`src/rtl/leg_issue_stage.sv`:
```
// leg_issue_stage: two-stage issue pipeline in front of an external ALU and register file.
//   D  stage holds one instruction, drives register-file read addresses and resolves operands.
//   WB stage holds the ALU result for one cycle and drives the register-file write port.
// Register 15 is hardwired to zero, so writes to it are suppressed and it never causes a hazard.
// Optional feature: define LEG_ISSUE_FORWARD_EN to forward WDATA into a hazard operand
// (no stall). Without it, a hazard stalls D for one cycle while the write lands.
module leg_issue_stage #(
    parameter int UUID = 0
) (
    input  logic        clk,
    input  logic        rst,
    input  logic        instr_valid,
    output logic        instr_ready,
    input  logic [31:0] instr,
    output logic [7:0]  R_ADDR1,
    output logic [7:0]  R_ADDR2,
    input  logic [7:0]  READ_1,
    input  logic [7:0]  READ_2,
    output logic [7:0]  op_a,
    output logic [7:0]  op_b,
    output logic [5:0]  alu_op,
    output logic        ex_valid,
    input  logic [7:0]  result,
    output logic        W,
    output logic [7:0]  W_ADDR,
    output logic [7:0]  WDATA
);

    // Instance identifier only; folded into a sink so it counts as used.
    logic unused_uuid;
    assign unused_uuid = ^UUID;

    // Pipeline state
    logic        d_valid_q, d_valid_d;
    logic [31:0] d_instr_q, d_instr_d;
    logic        wb_valid_q, wb_valid_d;
    logic [7:0]  wb_dest_q, wb_dest_d;
    logic [7:0]  wb_data_q, wb_data_d;

    // Decoded fields of the D-stage instruction
    logic [7:0] d_opcode;
    logic [7:0] d_arg1;
    logic [7:0] d_arg2;
    logic [7:0] d_dest;
    logic       imm_a;
    logic       imm_b;

    // Hazard / handshake
    logic hazard_a;
    logic hazard_b;
    logic hazard;
    logic stall;
    logic advance;
    logic accept;

    assign d_opcode = d_instr_q[7:0];
    assign d_arg1   = d_instr_q[15:8];
    assign d_arg2   = d_instr_q[23:16];
    assign d_dest   = d_instr_q[31:24];
    assign imm_a    = d_opcode[7];
    assign imm_b    = d_opcode[6];

    // Writeback port: the strobe is masked for r15 but address/data still follow WB.
    assign W      = wb_valid_q && (wb_dest_q[3:0] != 4'hF);
    assign W_ADDR = wb_dest_q;
    assign WDATA  = wb_data_q;

    // Read addresses come straight from the held D instruction; since D only reloads on
    // acceptance, they keep their last value while D is empty.
    assign R_ADDR1 = d_arg1;
    assign R_ADDR2 = d_arg2;
    assign alu_op  = d_opcode[5:0];

    // Hazard: a register source matches the register being written this cycle.
    always_comb begin
        hazard_a = 1'b0;
        hazard_b = 1'b0;
        if (d_valid_q && W) begin
            hazard_a = !imm_a && (d_arg1[3:0] == W_ADDR[3:0]);
            hazard_b = !imm_b && (d_arg2[3:0] == W_ADDR[3:0]);
        end
        hazard = hazard_a || hazard_b;
    end

`ifdef LEG_ISSUE_FORWARD_EN
    // Forwarding: the hazard operand takes the value being written, never stall.
    always_comb begin
        stall = 1'b0;
        op_a  = imm_a ? d_arg1 : READ_1;
        op_b  = imm_b ? d_arg2 : READ_2;
        if (hazard_a) begin
            op_a = WDATA;
        end
        if (hazard_b) begin
            op_b = WDATA;
        end
    end
`else
    // No forwarding: hold D one cycle so the write reaches the register file first.
    always_comb begin
        stall = hazard;
        op_a  = imm_a ? d_arg1 : READ_1;
        op_b  = imm_b ? d_arg2 : READ_2;
    end
`endif

    assign advance     = d_valid_q && !stall;
    assign instr_ready = !d_valid_q || advance;
    assign ex_valid    = advance;
    assign accept      = instr_valid && instr_ready;

    // Next-state for D and WB stages
    always_comb begin
        d_valid_d  = d_valid_q;
        d_instr_d  = d_instr_q;
        wb_valid_d = advance;
        wb_dest_d  = wb_dest_q;
        wb_data_d  = wb_data_q;
        if (accept) begin
            d_valid_d = 1'b1;
            d_instr_d = instr;
        end else if (advance) begin
            d_valid_d = 1'b0;
        end
        if (advance) begin
            wb_dest_d = d_dest;
            wb_data_d = result;
        end
    end

    // Pipeline registers; reset discards anything in flight.
    always_ff @(posedge clk or negedge rst) begin
        if (!rst) begin
            d_valid_q  <= 1'b0;
            d_instr_q  <= 32'h0;
            wb_valid_q <= 1'b0;
            wb_dest_q  <= 8'h0;
            wb_data_q  <= 8'h0;
        end else begin
            d_valid_q  <= d_valid_d;
            d_instr_q  <= d_instr_d;
            wb_valid_q <= wb_valid_d;
            wb_dest_q  <= wb_dest_d;
            wb_data_q  <= wb_data_d;
        end
    end

endmodule
```
`config.mk`:
```
export PLATFORM = ihp-sg13g2
export DESIGN_NAME = leg_issue_stage
export DESIGN_NICKNAME = d
export VERILOG_FILES = /design/src/rtl/leg_issue_stage.sv
export SDC_FILE = /design/constraint.sdc
export NUM_CORES = 1
export LEC_CHECK = 0
export ABC_AREA = 1
export CORE_AREA = 22 22 121 124
export DETAILED_ROUTE_END_ITERATION = 8
export DIE_AREA = 0 0 143 146
export DONT_BUFFER_PORTS = 1
export GPL_TIMING_DRIVEN = 0
export PLACE_DENSITY_LB_ADDON = 0.2
export SYNTH_ARGS = -nofsm -noshare
export SYNTH_HDL_FRONTEND = slang
export SYNTH_SLANG_ARGS = --single-unit
```
`constraint.sdc`:
```
create_clock -name clk -period 2.8 [get_ports clk]
set_input_delay 0.14 -clock clk [delete_from_list [all_inputs] [get_ports clk]]
set_output_delay 0.14 -clock clk [all_outputs]
set_load 0.01 [all_outputs]
```
`ihp-sg13g2_excerpts/config.mk`:
```
# Some lines of ihp-sg13g2/config.mk
# A value set with ?= is a default, which the design's own settings replace.
export DONT_USE_CELLS += \
sg13g2_lgcp_1 \
sg13g2_sighold \
sg13g2_slgcp_1 \
sg13g2_dfrbp_2
export CORE_MARGIN ?= 17.5
export PLACE_DENSITY ?= 0.65
export MIN_ROUTING_LAYER    ?= Metal2
export MAX_ROUTING_LAYER    ?= Metal5
```
`ihp-sg13g2_excerpts/tech.lef`:
```
# Some lines of ihp-sg13g2/lef/sg13g2_tech.lef
LAYER Metal1
  TYPE ROUTING ;
  DIRECTION HORIZONTAL ;
  PITCH 0.42 ;
  WIDTH 0.16 ;
END Metal1
LAYER Metal2
  TYPE ROUTING ;
  DIRECTION VERTICAL ;
  PITCH 0.48 ;
  WIDTH 0.20 ;
END Metal2
LAYER Metal3
  TYPE ROUTING ;
  DIRECTION HORIZONTAL ;
  PITCH 0.42 ;
  WIDTH 0.20 ;
END Metal3
LAYER Metal4
  TYPE ROUTING ;
  DIRECTION VERTICAL ;
  PITCH 0.48 ;
  WIDTH 0.20 ;
END Metal4
LAYER Metal5
  TYPE ROUTING ;
  DIRECTION HORIZONTAL ;
  PITCH 0.42 ;
  WIDTH 0.20 ;
END Metal5
# Some lines of ihp-sg13g2/lef/sg13g2_stdcell.lef
SITE CoreSite
  CLASS CORE ;
  SIZE 0.48 BY 3.78 ;
END CoreSite
```
`ihp-sg13g2_excerpts/setRC.tcl`:
```
# Some lines of ihp-sg13g2/setRC.tcl
# kohm/um and pF/um, for estimates until the routed wires are extracted.
set_layer_rc -layer Metal2 -resistance 2.53519E-03 -capacitance 1.69121E-04
set_layer_rc -layer Metal3 -resistance 1.54329E-03 -capacitance 1.82832E-04
set_layer_rc -layer Metal4 -resistance 6.31424E-04 -capacitance 1.66454E-04
set_layer_rc -layer Metal5 -resistance 6.84051E-04 -capacitance 8.57431E-05
set_wire_rc -signal -resistance 2.07259E-03 -capacitance 1.73072E-04
set_wire_rc -clock -resistance 2.48603E-03 -capacitance 1.44812E-04
```
`ihp-sg13g2_excerpts/cells.lib`:
```
/* Parts of the Liberty data used for synthesis and timing (excerpt, values as in the source). It
   holds, for a selection of cell families, the type with the most total area after synthesis of the
   first run. It also covers part of the worst setup path after layout of the first run. Delay
   tables are given for some arcs of that path. Further tables are examples, with their first few
   index points only. Other cells, attributes and tables are omitted. */
/* ihp-sg13g2/lib/sg13g2_stdcell_typ_1p20V_25C.lib */
library (sg13g2_stdcell_typ_1p20V_25C) {
  delay_model : table_lookup;
  capacitive_load_unit (1,pf);
  leakage_power_unit : "1pW";
  time_unit : "1ns";
  voltage_unit : "1V";
  input_threshold_pct_fall : 50;
  input_threshold_pct_rise : 50;
  nom_temperature : 25;
  nom_voltage : 1.2;
  output_threshold_pct_fall : 50;
  output_threshold_pct_rise : 50;
  slew_lower_threshold_pct_fall : 20;
  slew_lower_threshold_pct_rise : 20;
  slew_upper_threshold_pct_fall : 80;
  slew_upper_threshold_pct_rise : 80;
  operating_conditions (sg13g2_stdcell_typ_1p20V_25C) {
    process : 1;
    temperature : 25;
    voltage : 1.2;
  }
  power_lut_template (POWER_7x7ds1) {
    variable_1 : input_transition_time;
    variable_2 : total_output_net_capacitance;
  }
  lu_table_template (TIMING_DELAY_7x7ds1) {
    variable_1 : input_net_transition;
    variable_2 : total_output_net_capacitance;
  }
  power_lut_template (passive_POWER_7x1ds1) {
    variable_1 : input_transition_time;
  }
  cell (sg13g2_and2_1) {
    area : 9.072;
    pin (X) {
      direction : "output";
      function : "(A*B)";
      timing () {
        related_pin : "A";
        timing_sense : positive_unate;
        timing_type : combinational;
        cell_rise (TIMING_DELAY_7x7ds1) {
          index_1 ("0.0186, 0.0966, 0.174, 0.3294, 0.6408, 1.263, 2.5074");
          index_2 ("0.001, 0.0234, 0.039, 0.0648, 0.108, 0.18, 0.3");
          values ( \
            "0.0662975, 0.135082, 0.178785, 0.250414, 0.370133, 0.569514, 0.901405", \
            "0.0984872, 0.168245, 0.211872, 0.283658, 0.403311, 0.603293, 0.934841", \
            "0.119611, 0.190195, 0.234048, 0.305842, 0.425474, 0.624939, 0.957404", \
            "0.149466, 0.222967, 0.266575, 0.337999, 0.457728, 0.657588, 0.989787", \
            "0.189275, 0.270038, 0.31354, 0.384691, 0.503639, 0.703789, 1.03538", \
            "0.24278, 0.336912, 0.380839, 0.4522, 0.570777, 0.769751, 1.10164", \
            "0.314294, 0.430414, 0.478318, 0.550556, 0.670703, 0.870141, 1.2022" \
          );
        }
      }
    }
    pin (A) {
      direction : "input";
      capacitance : 0.00254256;
      rise_capacitance : 0.00254437;
      fall_capacitance : 0.00254074;
    }
    pin (B) {
      direction : "input";
      capacitance : 0.00253612;
      rise_capacitance : 0.0025895;
      fall_capacitance : 0.00248274;
    }
  }
  cell (sg13g2_buf_1) {
    area : 7.2576;
    cell_leakage_power : 110.317;
    pin (X) {
      direction : "output";
      function : "A";
      timing () {
        related_pin : "A";
        timing_sense : positive_unate;
        timing_type : combinational;
        cell_rise (TIMING_DELAY_7x7ds1) {
          index_1 ("0.0186, 0.0966, 0.174, 0.3294, 0.6408, 1.263, 2.5074");
          index_2 ("0.001, 0.0234, 0.039, 0.0648, 0.108, 0.18, 0.3");
          values ( \
            "0.0497009, 0.115315, 0.158891, 0.230819, 0.350969, 0.551218, 0.884669", \
            "0.0829743, 0.149228, 0.192875, 0.26469, 0.385024, 0.585176, 0.91895", \
            "0.103788, 0.170779, 0.214343, 0.286279, 0.406452, 0.606907, 0.940268", \
            "0.132908, 0.202704, 0.246186, 0.317797, 0.437829, 0.63809, 0.971759", \
            "0.172056, 0.249008, 0.292117, 0.363637, 0.483223, 0.683356, 1.01661", \
            "0.224761, 0.315172, 0.358203, 0.429152, 0.5489, 0.747993, 1.08054", \
            "0.295565, 0.406667, 0.45348, 0.525325, 0.64542, 0.845755, 1.1786" \
          );
        }
      }
    }
    pin (A) {
      direction : "input";
      capacitance : 0.00226339;
      rise_capacitance : 0.00229273;
      fall_capacitance : 0.00223405;
    }
  }
  cell (sg13g2_dfrbpq_1) {
    area : 48.9888;
    cell_leakage_power : 510.516;
    pin (Q) {
      direction : "output";
      function : "IQ";
    }
    pin (CLK) {
      direction : "input";
      capacitance : 0.00276968;
      rise_capacitance : 0.00296935;
      fall_capacitance : 0.00253673;
      internal_power () {
        rise_power (passive_POWER_7x1ds1) {
          index_1 ("0.0186, 0.0966, 0.174");
          values ( \
            "0.0110468, 0.0106605, 0.0106869" \
          );
        }
      }
    }
    pin (D) {
      direction : "input";
      capacitance : 0.00141962;
      rise_capacitance : 0.00140953;
      fall_capacitance : 0.00142972;
    }
    pin (RESET_B) {
      direction : "input";
      capacitance : 0.00508666;
      rise_capacitance : 0.00509659;
      fall_capacitance : 0.00507838;
    }
    ff (IQ,IQN) {
      clear : "RESET_B'";
      clocked_on : "CLK";
      next_state : "D";
    }
  }
  cell (sg13g2_mux2_1) {
    area : 18.144;
    cell_leakage_power : 246.339;
    pin (X) {
      direction : "output";
      function : "(!S*A0)+(S*A1)";
    }
    pin (A0) {
      direction : "input";
      capacitance : 0.00278055;
      rise_capacitance : 0.00282301;
      fall_capacitance : 0.00273808;
    }
    pin (A1) {
      direction : "input";
      capacitance : 0.00288461;
      rise_capacitance : 0.0029269;
      fall_capacitance : 0.00284232;
    }
    pin (S) {
      direction : "input";
      capacitance : 0.00505031;
      rise_capacitance : 0.00509659;
      fall_capacitance : 0.00500403;
    }
  }
  cell (sg13g2_nand2_1) {
    area : 7.2576;
    cell_leakage_power : 81.2456;
    pin (Y) {
      direction : "output";
      function : "!(A*B)";
      internal_power () {
        related_pin : "B";
        rise_power (POWER_7x7ds1) {
          index_1 ("0.0186, 0.0966");
          index_2 ("0.001, 0.0234, 0.039");
          values ( \
            "0.00191815, 0.00206323, 0.00203896", \
            "0.00176814, 0.00192937, 0.00193448" \
          );
        }
      }
    }
    pin (A) {
      direction : "input";
      capacitance : 0.00288593;
      rise_capacitance : 0.00292764;
      fall_capacitance : 0.00284422;
    }
    pin (B) {
      direction : "input";
      capacitance : 0.00297812;
      rise_capacitance : 0.00309603;
      fall_capacitance : 0.0028602;
    }
  }
  cell (sg13g2_nor2_1) {
    area : 7.2576;
    cell_leakage_power : 82.9235;
    pin (Y) {
      direction : "output";
      function : "!(A+B)";
    }
    pin (A) {
      direction : "input";
      capacitance : 0.00304068;
      rise_capacitance : 0.00301218;
      fall_capacitance : 0.00306918;
    }
    pin (B) {
      direction : "input";
      capacitance : 0.00291906;
      rise_capacitance : 0.00299277;
      fall_capacitance : 0.00284534;
    }
  }
}
```
* Use of the excerpt's cells after synthesis of the first run
** Instances and area
- dfrbpq_1 :: count 50, area 2449.4 µm²
- nand2_1 :: count 75, area 544.3 µm²
- mux2_1 :: count 15, area 272.2 µm²
- buf_1 :: count 31, area 225.0 µm²
- nor2_1 :: count 7, area 50.8 µm²
- and2_1 :: count 1, area 9.1 µm²
- other types (15) :: count 107, area 1166.7 µm²
- all cells :: count 286, area 4717.4 µm²

* Cell delays on the worst setup path of the routed design of the first run
Extracted parasitics: loads include the wires, and delays are computed at the effective capacitance, not at the whole load.
** Start of the path
- Kind :: flip-flop to output port
- Clock arrival at the launching flip-flop :: 0.2315 ns
** Arc by arc
- dfrbpq_1 :: arc CLK->Q, edge in and out rise->fall, wire delay to the input 0.0000 ns, input slew 0.0446 ns, fanout 6, output load 0.0470 pF, cell delay 0.2737 ns, arrival at the output 0.5053 ns
- nand2_1 :: arc A->Y, edge in and out fall->rise, wire delay to the input 0.0004 ns, input slew 0.1486 ns, fanout 1, output load 0.0062 pF, cell delay 0.0743 ns, arrival at the output 0.5800 ns
- nor3_2 :: arc C->Y, edge in and out rise->fall, wire delay to the input 0.0000 ns, input slew 0.0575 ns, fanout 1, output load 0.0035 pF, cell delay 0.0362 ns, arrival at the output 0.6162 ns
- nor2b_1 :: arc A->Y, edge in and out fall->rise, wire delay to the input 0.0000 ns, input slew 0.0267 ns, fanout 2, output load 0.0223 pF, cell delay 0.1647 ns, arrival at the output 0.7809 ns
- and2_1 :: arc A->X, edge in and out rise->rise, wire delay to the input 0.0001 ns, input slew 0.1966 ns, fanout 1, output load 0.0063 pF, cell delay 0.1406 ns, arrival at the output 0.9216 ns
- nand2_2 :: arc B->Y, edge in and out rise->fall, wire delay to the input 0.0000 ns, input slew 0.0433 ns, fanout 1, output load 0.0098 pF, cell delay 0.0610 ns, arrival at the output 0.9826 ns
- buf_8 :: arc A->X, edge in and out fall->fall, wire delay to the input 0.0001 ns, input slew 0.0445 ns, fanout 7, output load 0.0388 pF, cell delay 0.0887 ns, arrival at the output 1.0714 ns
- nand2_2 :: arc A->Y, edge in and out fall->rise, wire delay to the input 0.0003 ns, input slew 0.0298 ns, fanout 8, output load 0.0456 pF, cell delay 0.0904 ns, arrival at the output 1.1620 ns
- buf_8 :: arc A->X, edge in and out rise->rise, wire delay to the input 0.0014 ns, input slew 0.1261 ns, fanout 3, output load 0.0154 pF, cell delay 0.1088 ns, arrival at the output 1.2722 ns
- buf_1 :: arc A->X, edge in and out rise->rise, wire delay to the input 0.0002 ns, input slew 0.0262 ns, fanout 8, output load 0.0369 pF, cell delay 0.1562 ns, arrival at the output 1.4286 ns
- inv_1 :: arc A->Y, edge in and out rise->fall, wire delay to the input 0.0002 ns, input slew 0.1557 ns, fanout 2, output load 0.0196 pF, cell delay 0.1272 ns, arrival at the output 1.5560 ns
** End of the path
- Arrival time :: 1.5564 ns
- Data required time :: 2.6600 ns
- Path slack :: 1.1036 ns

==> flow_summary.yaml, run 1 <==
yosys:
  synth_cells: 286
  synthDistinctLibCells: 21
  synth_top_flop_cell: "dfrbpq_1"
  synth_area_mm2: 0.00472
  ys_ff_latch: 50
  syn_nets: 345
  avgSynthCellArea_um2: 16.5
  ys_warn_count: 1
  synth-seq-area-share_pct: 51.9
sta:
  post-route-period-util_pct: 60.6
  final-hold-violation-count: 0
  grt_setup_unrepaired: "no"
  drv_fanout: 1
  max_freq_ghz: 0.589
  setup_tns_ns: 0
  tightest_slew_ns: 0.307
  maxSlewHeadroom_pct: 87.8
  slew_violations: 0
  whs_ns: 0.00655
  finalCriticalPeriod_ns: 1.70
  clock_skew_ns: 0.00580
  finalSetupViolations: 0
route:
  finalWirelength_mm: 10.8
  num_vias: 1978
  wl_per_cell_um: 30.8
  drtIter0Drc: 92
  vias_per_cell: 5.62
  first_pass_iters: 4
  ant_nets: 0
  drc: 0
hold_path:
  hp-class: "in2async"
status:
  status: "finished with violations"
  failed_checks: "fanout limit"
grt:
  metal2_usage_pct: 18.5
  gr-max-usage-layer: "Metal2"
  metal4_usage_pct: 0
  grt_first_pass_wirelength_mm: 15.6
  use_metal3_pct: 10.8
  antenna_found_initial: 0
  grt_pass1_vias: 2036
  grt_overflow: 0
  grt_max_degree: 51
  grt_usage_pct: 7.12
die:
  die_w_um: 143
  die_h_um: 146
  die_area_mm2: 0.0209
  taps: 0
  core_area_mm2: 0.00972
  placementRows: 26
  ios: 116
  start_util_pct: 48.5
worst_setup_path:
  crit_family: "simple AND/OR/NAND/NOR gates"
  reg2reg_to: "d_instr_q[3]"
  crit_arrival_ns: 1.56
  reg2reg_slack_ns: 1.29
  rr_worst_depth: 11
  crit_path_max_incr_delay_ns: 0.27
  worstSetupEndpointType: "primary output"
  crit_start: "W_ADDR[0]"
  cp.required_ns: 2.66
  cp_num_buf_inv: 4
  cp-start-kind: "register"
  r2r_start: "W_ADDR[0]"
  path_class: "reg2out"
  crit_chain: "nand2_1 -> nor3_2 -> nor2b_1 -> and2_1 -> nand2_2 -> buf_8 -> nand2_2 -> buf_8 -> buf_1 -> inv_1"
  worstPathMaxFanout: 8
  slowest_stage: "dfrbpq_1"
clock_network:
  cts_root_buffer: "buf_4"
  clock_sinks: 50
  numCtsBuffers: 9
  clkLatencyLatePin_ns: 0.24
  htreeDepth: 3
  cts_tree: "built"
  cts_resized: 0
  cts.path.max_buffers: 2
  clkTransAtPathRegs_ns: 0.05
finish:
  insertedDiodeCount: 0
  finalNonFillerCells: 352
  utilization_pct: 57.3
  area_delta_synth_final_pct: 18.0
  nNetsFinal: 407
  drive_gt1_share_pct: 16.2
placed_design:
  dpl.cell_count: 302
  hpwlAfterDp_mm: 8.23
  place_congestion: 0.522
  io_buffers: 0
pwr:
  p_per_area_mw_per_mm2: 329
  vdd_ir_drop_max_mv: 3.84
  power.leakage_nw: 297
run:
  maxCapViolCount: 0
-- report_power, final --
group	switching (mW)	internal, mW
sequential	0.0889	1.12
clock	0.159	0.125
combinational	0.174	0.167
total	0.421	1.41
-- metal layers --
layer   up-vias  routed length, µm
Metal1     1066                  -
Metal2      892               6010
Metal3       20               4700
Metal4        0                123
Metal5        -                  0
-- final cells by class --
| type | instances | area, µm² |
|---|---|---|
| Buffer | 40 | 415 |
| Clock buffer | 9 | 131 |
| Clock inverter | 6 | 32.7 |
| Fill cell | 519 | 4150 |
| Inverter | 5 | 41.7 |
| Multi-Input combinational cell | 191 | 1810 |
| Sequential cell | 50 | 2450 |
| Timing Repair Buffer | 51 | 688 |
-- repair_timing --
item,4_1_cts,5_1_grt
hold buffers,21,14
hold endpoints to repair,21,23
setup buffers,0,0
-- flip-flops by register name, summed over array words and instances, names as in the netlist --
signal	cells
d_instr_q	32
WDATA	8
wb_valid_q	1
W_ADDR	8
d_valid_q	1
-- how the worst max path moves through the flow --
| stage | cells after the start | slack (ns) | endpoint |
|---|---|---|---|
| floorplan | 10 | 1.75 | d_instr_q[6] |
| global placement | 9 | 1.52 | ex_valid |
| detailed placement | 11 | 1.28 | d_instr_q[6] |
| CTS | 10 | 1.05 | ex_valid |
| global route | 10 | 0.94 | ex_valid |
| finish | 10 | 1.10 | ex_valid |
-- cell usage after synthesis, types with 3 or more instances --
| master | number | area (µm²) |
|---|---|---|
| buf_8 | 5 | 118 |
| buf_2 | 3 | 27.2 |
| nand2_1 | 75 | 544 |
| buf_1 | 31 | 225 |
| nand2_2 | 33 | 359 |
| nand3_1 | 50 | 454 |
| dfrbpq_1 | 50 | 2450 |
| nor2_1 | 7 | 50.8 |
| mux2_1 | 15 | 272 |
| xor2_1 | 3 | 43.5 |
-- through the flow --
| step | instance area [µm²] | power, mW | setup WS, ns |
|---|---|---|---|
| after floorplan | 4720 | 1.44 | 1.75 |
| after global placement | 4720 | 1.52 | 1.52 |
| after detailed placement | 4830 | 1.54 | 1.28 |
| after CTS | 5340 | 1.84 | 1.05 |
| after global routing | 5570 | 1.92 | 0.941 |
| final | 5570 | 1.83 | 1.10 |
-- kinds of logic (layout without fill, tap and decap cells) --
logic type | Yosys count | after routing | share of synthesized area, %
XOR/XNOR | 4 | 4 | 1.23
AND/OR/NAND/NOR | 171 | 171 | 31.2
buffers and inverters | 45 | 111 | 9.69
AO/OA/AOI/OAI | 1 | 1 | 0.192
flip-flops | 50 | 50 | 51.9
multiplexers | 15 | 15 | 5.77
-- worst reg2reg max path, delay by kind of cell, from the launching register on --
kind / cells / stage delay [ns]
buf+inv: 3 / 0.43
flops: 1 / 0.27
simple gates: 8 / 0.69
-- layout by cell type (no fill, tap or decap) --
cell type      count
nand2_1           75
dfrbpq_1          50
nand3_1           50
buf_1             47
dlygate4sd3_1     35
nand2_2           33
mux2_1            15
buf_4              9
nor2_1             7
inv_1              7
buf_8              5
buf_2              3
xor2_1             3
inv_2              2
inv_4              2
nor2b_1            2
a21oi_1            1
buf_16             1
nor3_2             1
nor3_1             1
nor2_2             1
xnor2_1            1
and2_1             1
Note: power is estimated with default switching activity, not from simulation.
==> run 2, diff against run 1 <==
ABC_AREA = 0   (was 1)
CORE_AREA = 22 22 116 119   (was 22 22 121 124)
DIE_AREA = 0 0 138 141   (was 0 0 143 146)
clock period = 1.7 ns   (was 2.8 ns; I/O delays follow)
==> run 2 against run 1 <==
The flow now finishes without violations. Routed wire length fell by 15%. Clock power rose by 61%. Worst setup slack got worse by 0.96 ns. Critical path depth fell by 1. Synthesized cell count fell by 42%. Critical endpoint unchanged. Largest cell class unchanged. Highest routed layer unchanged.
==> flow_summary.yaml, run 2 <==
die:
  taps: 0
  die_w_um: 138
  die_h_um: 141
  start_util_pct: 48.2
  core_area_mm2: 0.00885
  die_area_mm2: 0.0195
  ios: 116
  placementRows: 25
yosys:
  synth.most_common_cell: "mux2_1"
  netlist_top_cells_area: "dfrbpq_1, mux2_1, buf_1"
  synth_area_mm2: 0.00427
  synth_top_flop_cell: "dfrbpq_1"
  ys_ff_latch: 50
  synth-seq-area-share_pct: 57.4
  syn_nets: 225
  synth_top_area_share_pct: 57.4
  ys_warn_count: 1
  synthDistinctLibCells: 18
  avgSynthCellArea_um2: 25.7
  synth_cells: 166
  synth_commonest_cells: "mux2_1, dfrbpq_1, buf_1, xor2_1"
  synth_top_area_cell: "dfrbpq_1"
clock_network:
  clkLatencyLatePin_ns: 0.23
  numCtsBuffers: 9
  clkTransAtPathRegs_ns: 0.05
  cts_setup_buffers: 0
  cts_tree: "built"
  clock_sinks: 50
  cts_root_buffer: "buf_4"
  htreeDepth: 3
  cts.path.max_buffers: 2
finish:
  regMostFlops: "d_instr_q"
  largest_register_ff_count: 32
  area_delta_synth_final_pct: 22.9
  insertedDiodeCount: 0
  nNetsFinal: 293
  drive_gt1_share_pct: 13.9
  final_cell_mix: "mux2_1, dfrbpq_1, dlygate4sd3_1, buf_1, buf_4"
  final_common_cell: "mux2_1"
grt:
  grt_overflow: 0
  grt_max_degree: 51
  grt_first_pass_wirelength_mm: 12.8
  antenna_found_initial: 0
  grt_pass1_vias: 1548
  grt_usage_pct: 6.38
sta:
  timing.final.ws_setup_ns: 0.145
  whs_ns: 0.176
  grt_setup_unrepaired: "no"
  finalSetupViolations: 0
  max_freq_ghz: 0.643
  post-route-period-util_pct: 91.5
  setup_tns_ns: 0
  maxSlewHeadroom_pct: 90.9
  slew_violations: 0
  finalCriticalPeriod_ns: 1.55
  tightest_slew_ns: 0.227
  clock_skew_ns: 0.00469
  final-hold-violation-count: 0
  drv_fanout: 0
worst_setup_path:
  crit_arrival_ns: 1.47
  path_class: "reg2out"
  cp-endpoint: "ex_valid"
  reg2reg_to: "d_instr_q[3]"
  reg2reg_slack_ns: 0.18
  worstSetupEndpointType: "primary output"
  cp.required_ns: 1.62
  cp-start-kind: "register"
  rr_worst_depth: 9
  worstPathMaxFanout: 8
  r2r_start: "d_instr_q[6]"
  crit_start: "d_instr_q[6]"
placed_design:
  io_buffers: 0
  hpwlAfterDp_mm: 6.79
  dp_slack_ns: 0.00822
  place_congestion: 0.591
pwr:
  power.share.sequential_pct: 66.9
  p_comb_share_pct: 17.0
  switchingPower_uw: 552
  p_total_mw: 2.84
  power.leakage_nw: 272
  swShare_pct: 19.4
  p_per_area_mw_per_mm2: 542
  pwr-share-clk_pct: 16.1
  vdd_ir_drop_max_mv: 7.46
  p_int_mw: 2.29
route:
  num_vias: 1408
  drtIter0Drc: 43
  vias_per_cell: 5.92
  ant_nets: 0
  finalWirelength_mm: 9.18
  drc: 0
  wl_per_cell_um: 38.6
  first_pass_iters: 4
hold_path:
  hp-class: "in2reg"
run:
  maxCapViolCount: 0
status:
  status: "finished clean"
run 2: changes by cell type after synthesis, sizes merged, moves of 2 or more:
cell / delta
inv: -2
nand2: -107
buf: -10
nor2: -7
xor2: +5
nand3: -50
mux2: +49
nor4: +2
nor2b: -2
run 2: cell type report:
| class | instances | area [µm²] |
|---|---|---|
| plain buffers | 30 | 386 |
| inverters | 3 | 16.3 |
| clock buffers | 9 | 131 |
| fillers | 426 | 3600 |
| repair buffers | 57 | 806 |
| multi-input cells | 83 | 1410 |
| clock inverters | 6 | 32.7 |
| flip-flops and latches | 50 | 2460 |
run 2: critical path, cell delays in order (launching register included):
cell and delay, ns:
dfrbpq_1 0.18, buf_4 0.08, buf_2 0.15, nor4_2 0.15
a22oi_1 0.14, nand2_1 0.07, buf_4 0.13, buf_8 0.09
buf_2 0.14, inv_1 0.11
run 2: per-layer routing:
layer | wire (µm) | track usage, % | share of wire [%] | up-vias
Metal2 | 5040 | 16.8 | 55 | 666
Metal5 | 0 | 0 | 0 | -
Metal1 | - | - | - | 736
Metal4 | 33 | 0 | 0.36 | 0
Metal3 | 4100 | 9.68 | 45 | 6
run 2: cells by family (layout without fill, tap and decap cells):
kind of cell | Yosys count | in the layout | synth area share, %
simple gates | 9 | 9 | 2.64
flops | 50 | 50 | 57.4
xor+xnor | 8 | 8 | 2.72
compound gates | 2 | 2 | 0.467
buf+inv | 33 | 105 | 9.44
mux | 64 | 64 | 27.3
run 2: power groups by stage:
stage	clock, mW	combinational (mW)	sequential (mW)
CTS	0.474	0.482	1.91
floorplan	0	0.345	1.88
detailed placement	0	0.406	1.92
global placement	0	0.393	1.92
finish	0.457	0.484	1.90
global route	0.511	0.520	1.92
run 2: per-stage QoR:
step	cell area, µm²	instances	util, %
floorplan	4270	166	-
global placement	4270	166	48.2
detailed placement	4310	172	48.7
CTS	5160	229	58.4
global route	5240	238	59.3
finish	5240	238	59.3
run 2: what timing repair did:
action,CTS,global route
cloned,0,0
endpoints found under the setup margin,3,17
hold buffers,42,0
endpoints found under the hold margin,91,0
gates resized for setup,2,8
run 2: how the worst min path moves through the flow:
| stage | from | to | slack (ns) | cells after the start |
|---|---|---|---|---|
| after floorplan | rst | WDATA[0] | 0.18 | 0 |
| after CTS | instr_valid | d_instr_q[11] | 0.17 | 3 |
| after global routing | instr_valid | d_instr_q[11] | 0.17 | 3 |
| final | instr_valid | d_instr_q[11] | 0.18 | 3 |
| after global placement | instr_valid | d_valid_q | 0.19 | 1 |
| after detailed placement | instr_valid | d_valid_q | 0.19 | 1 |
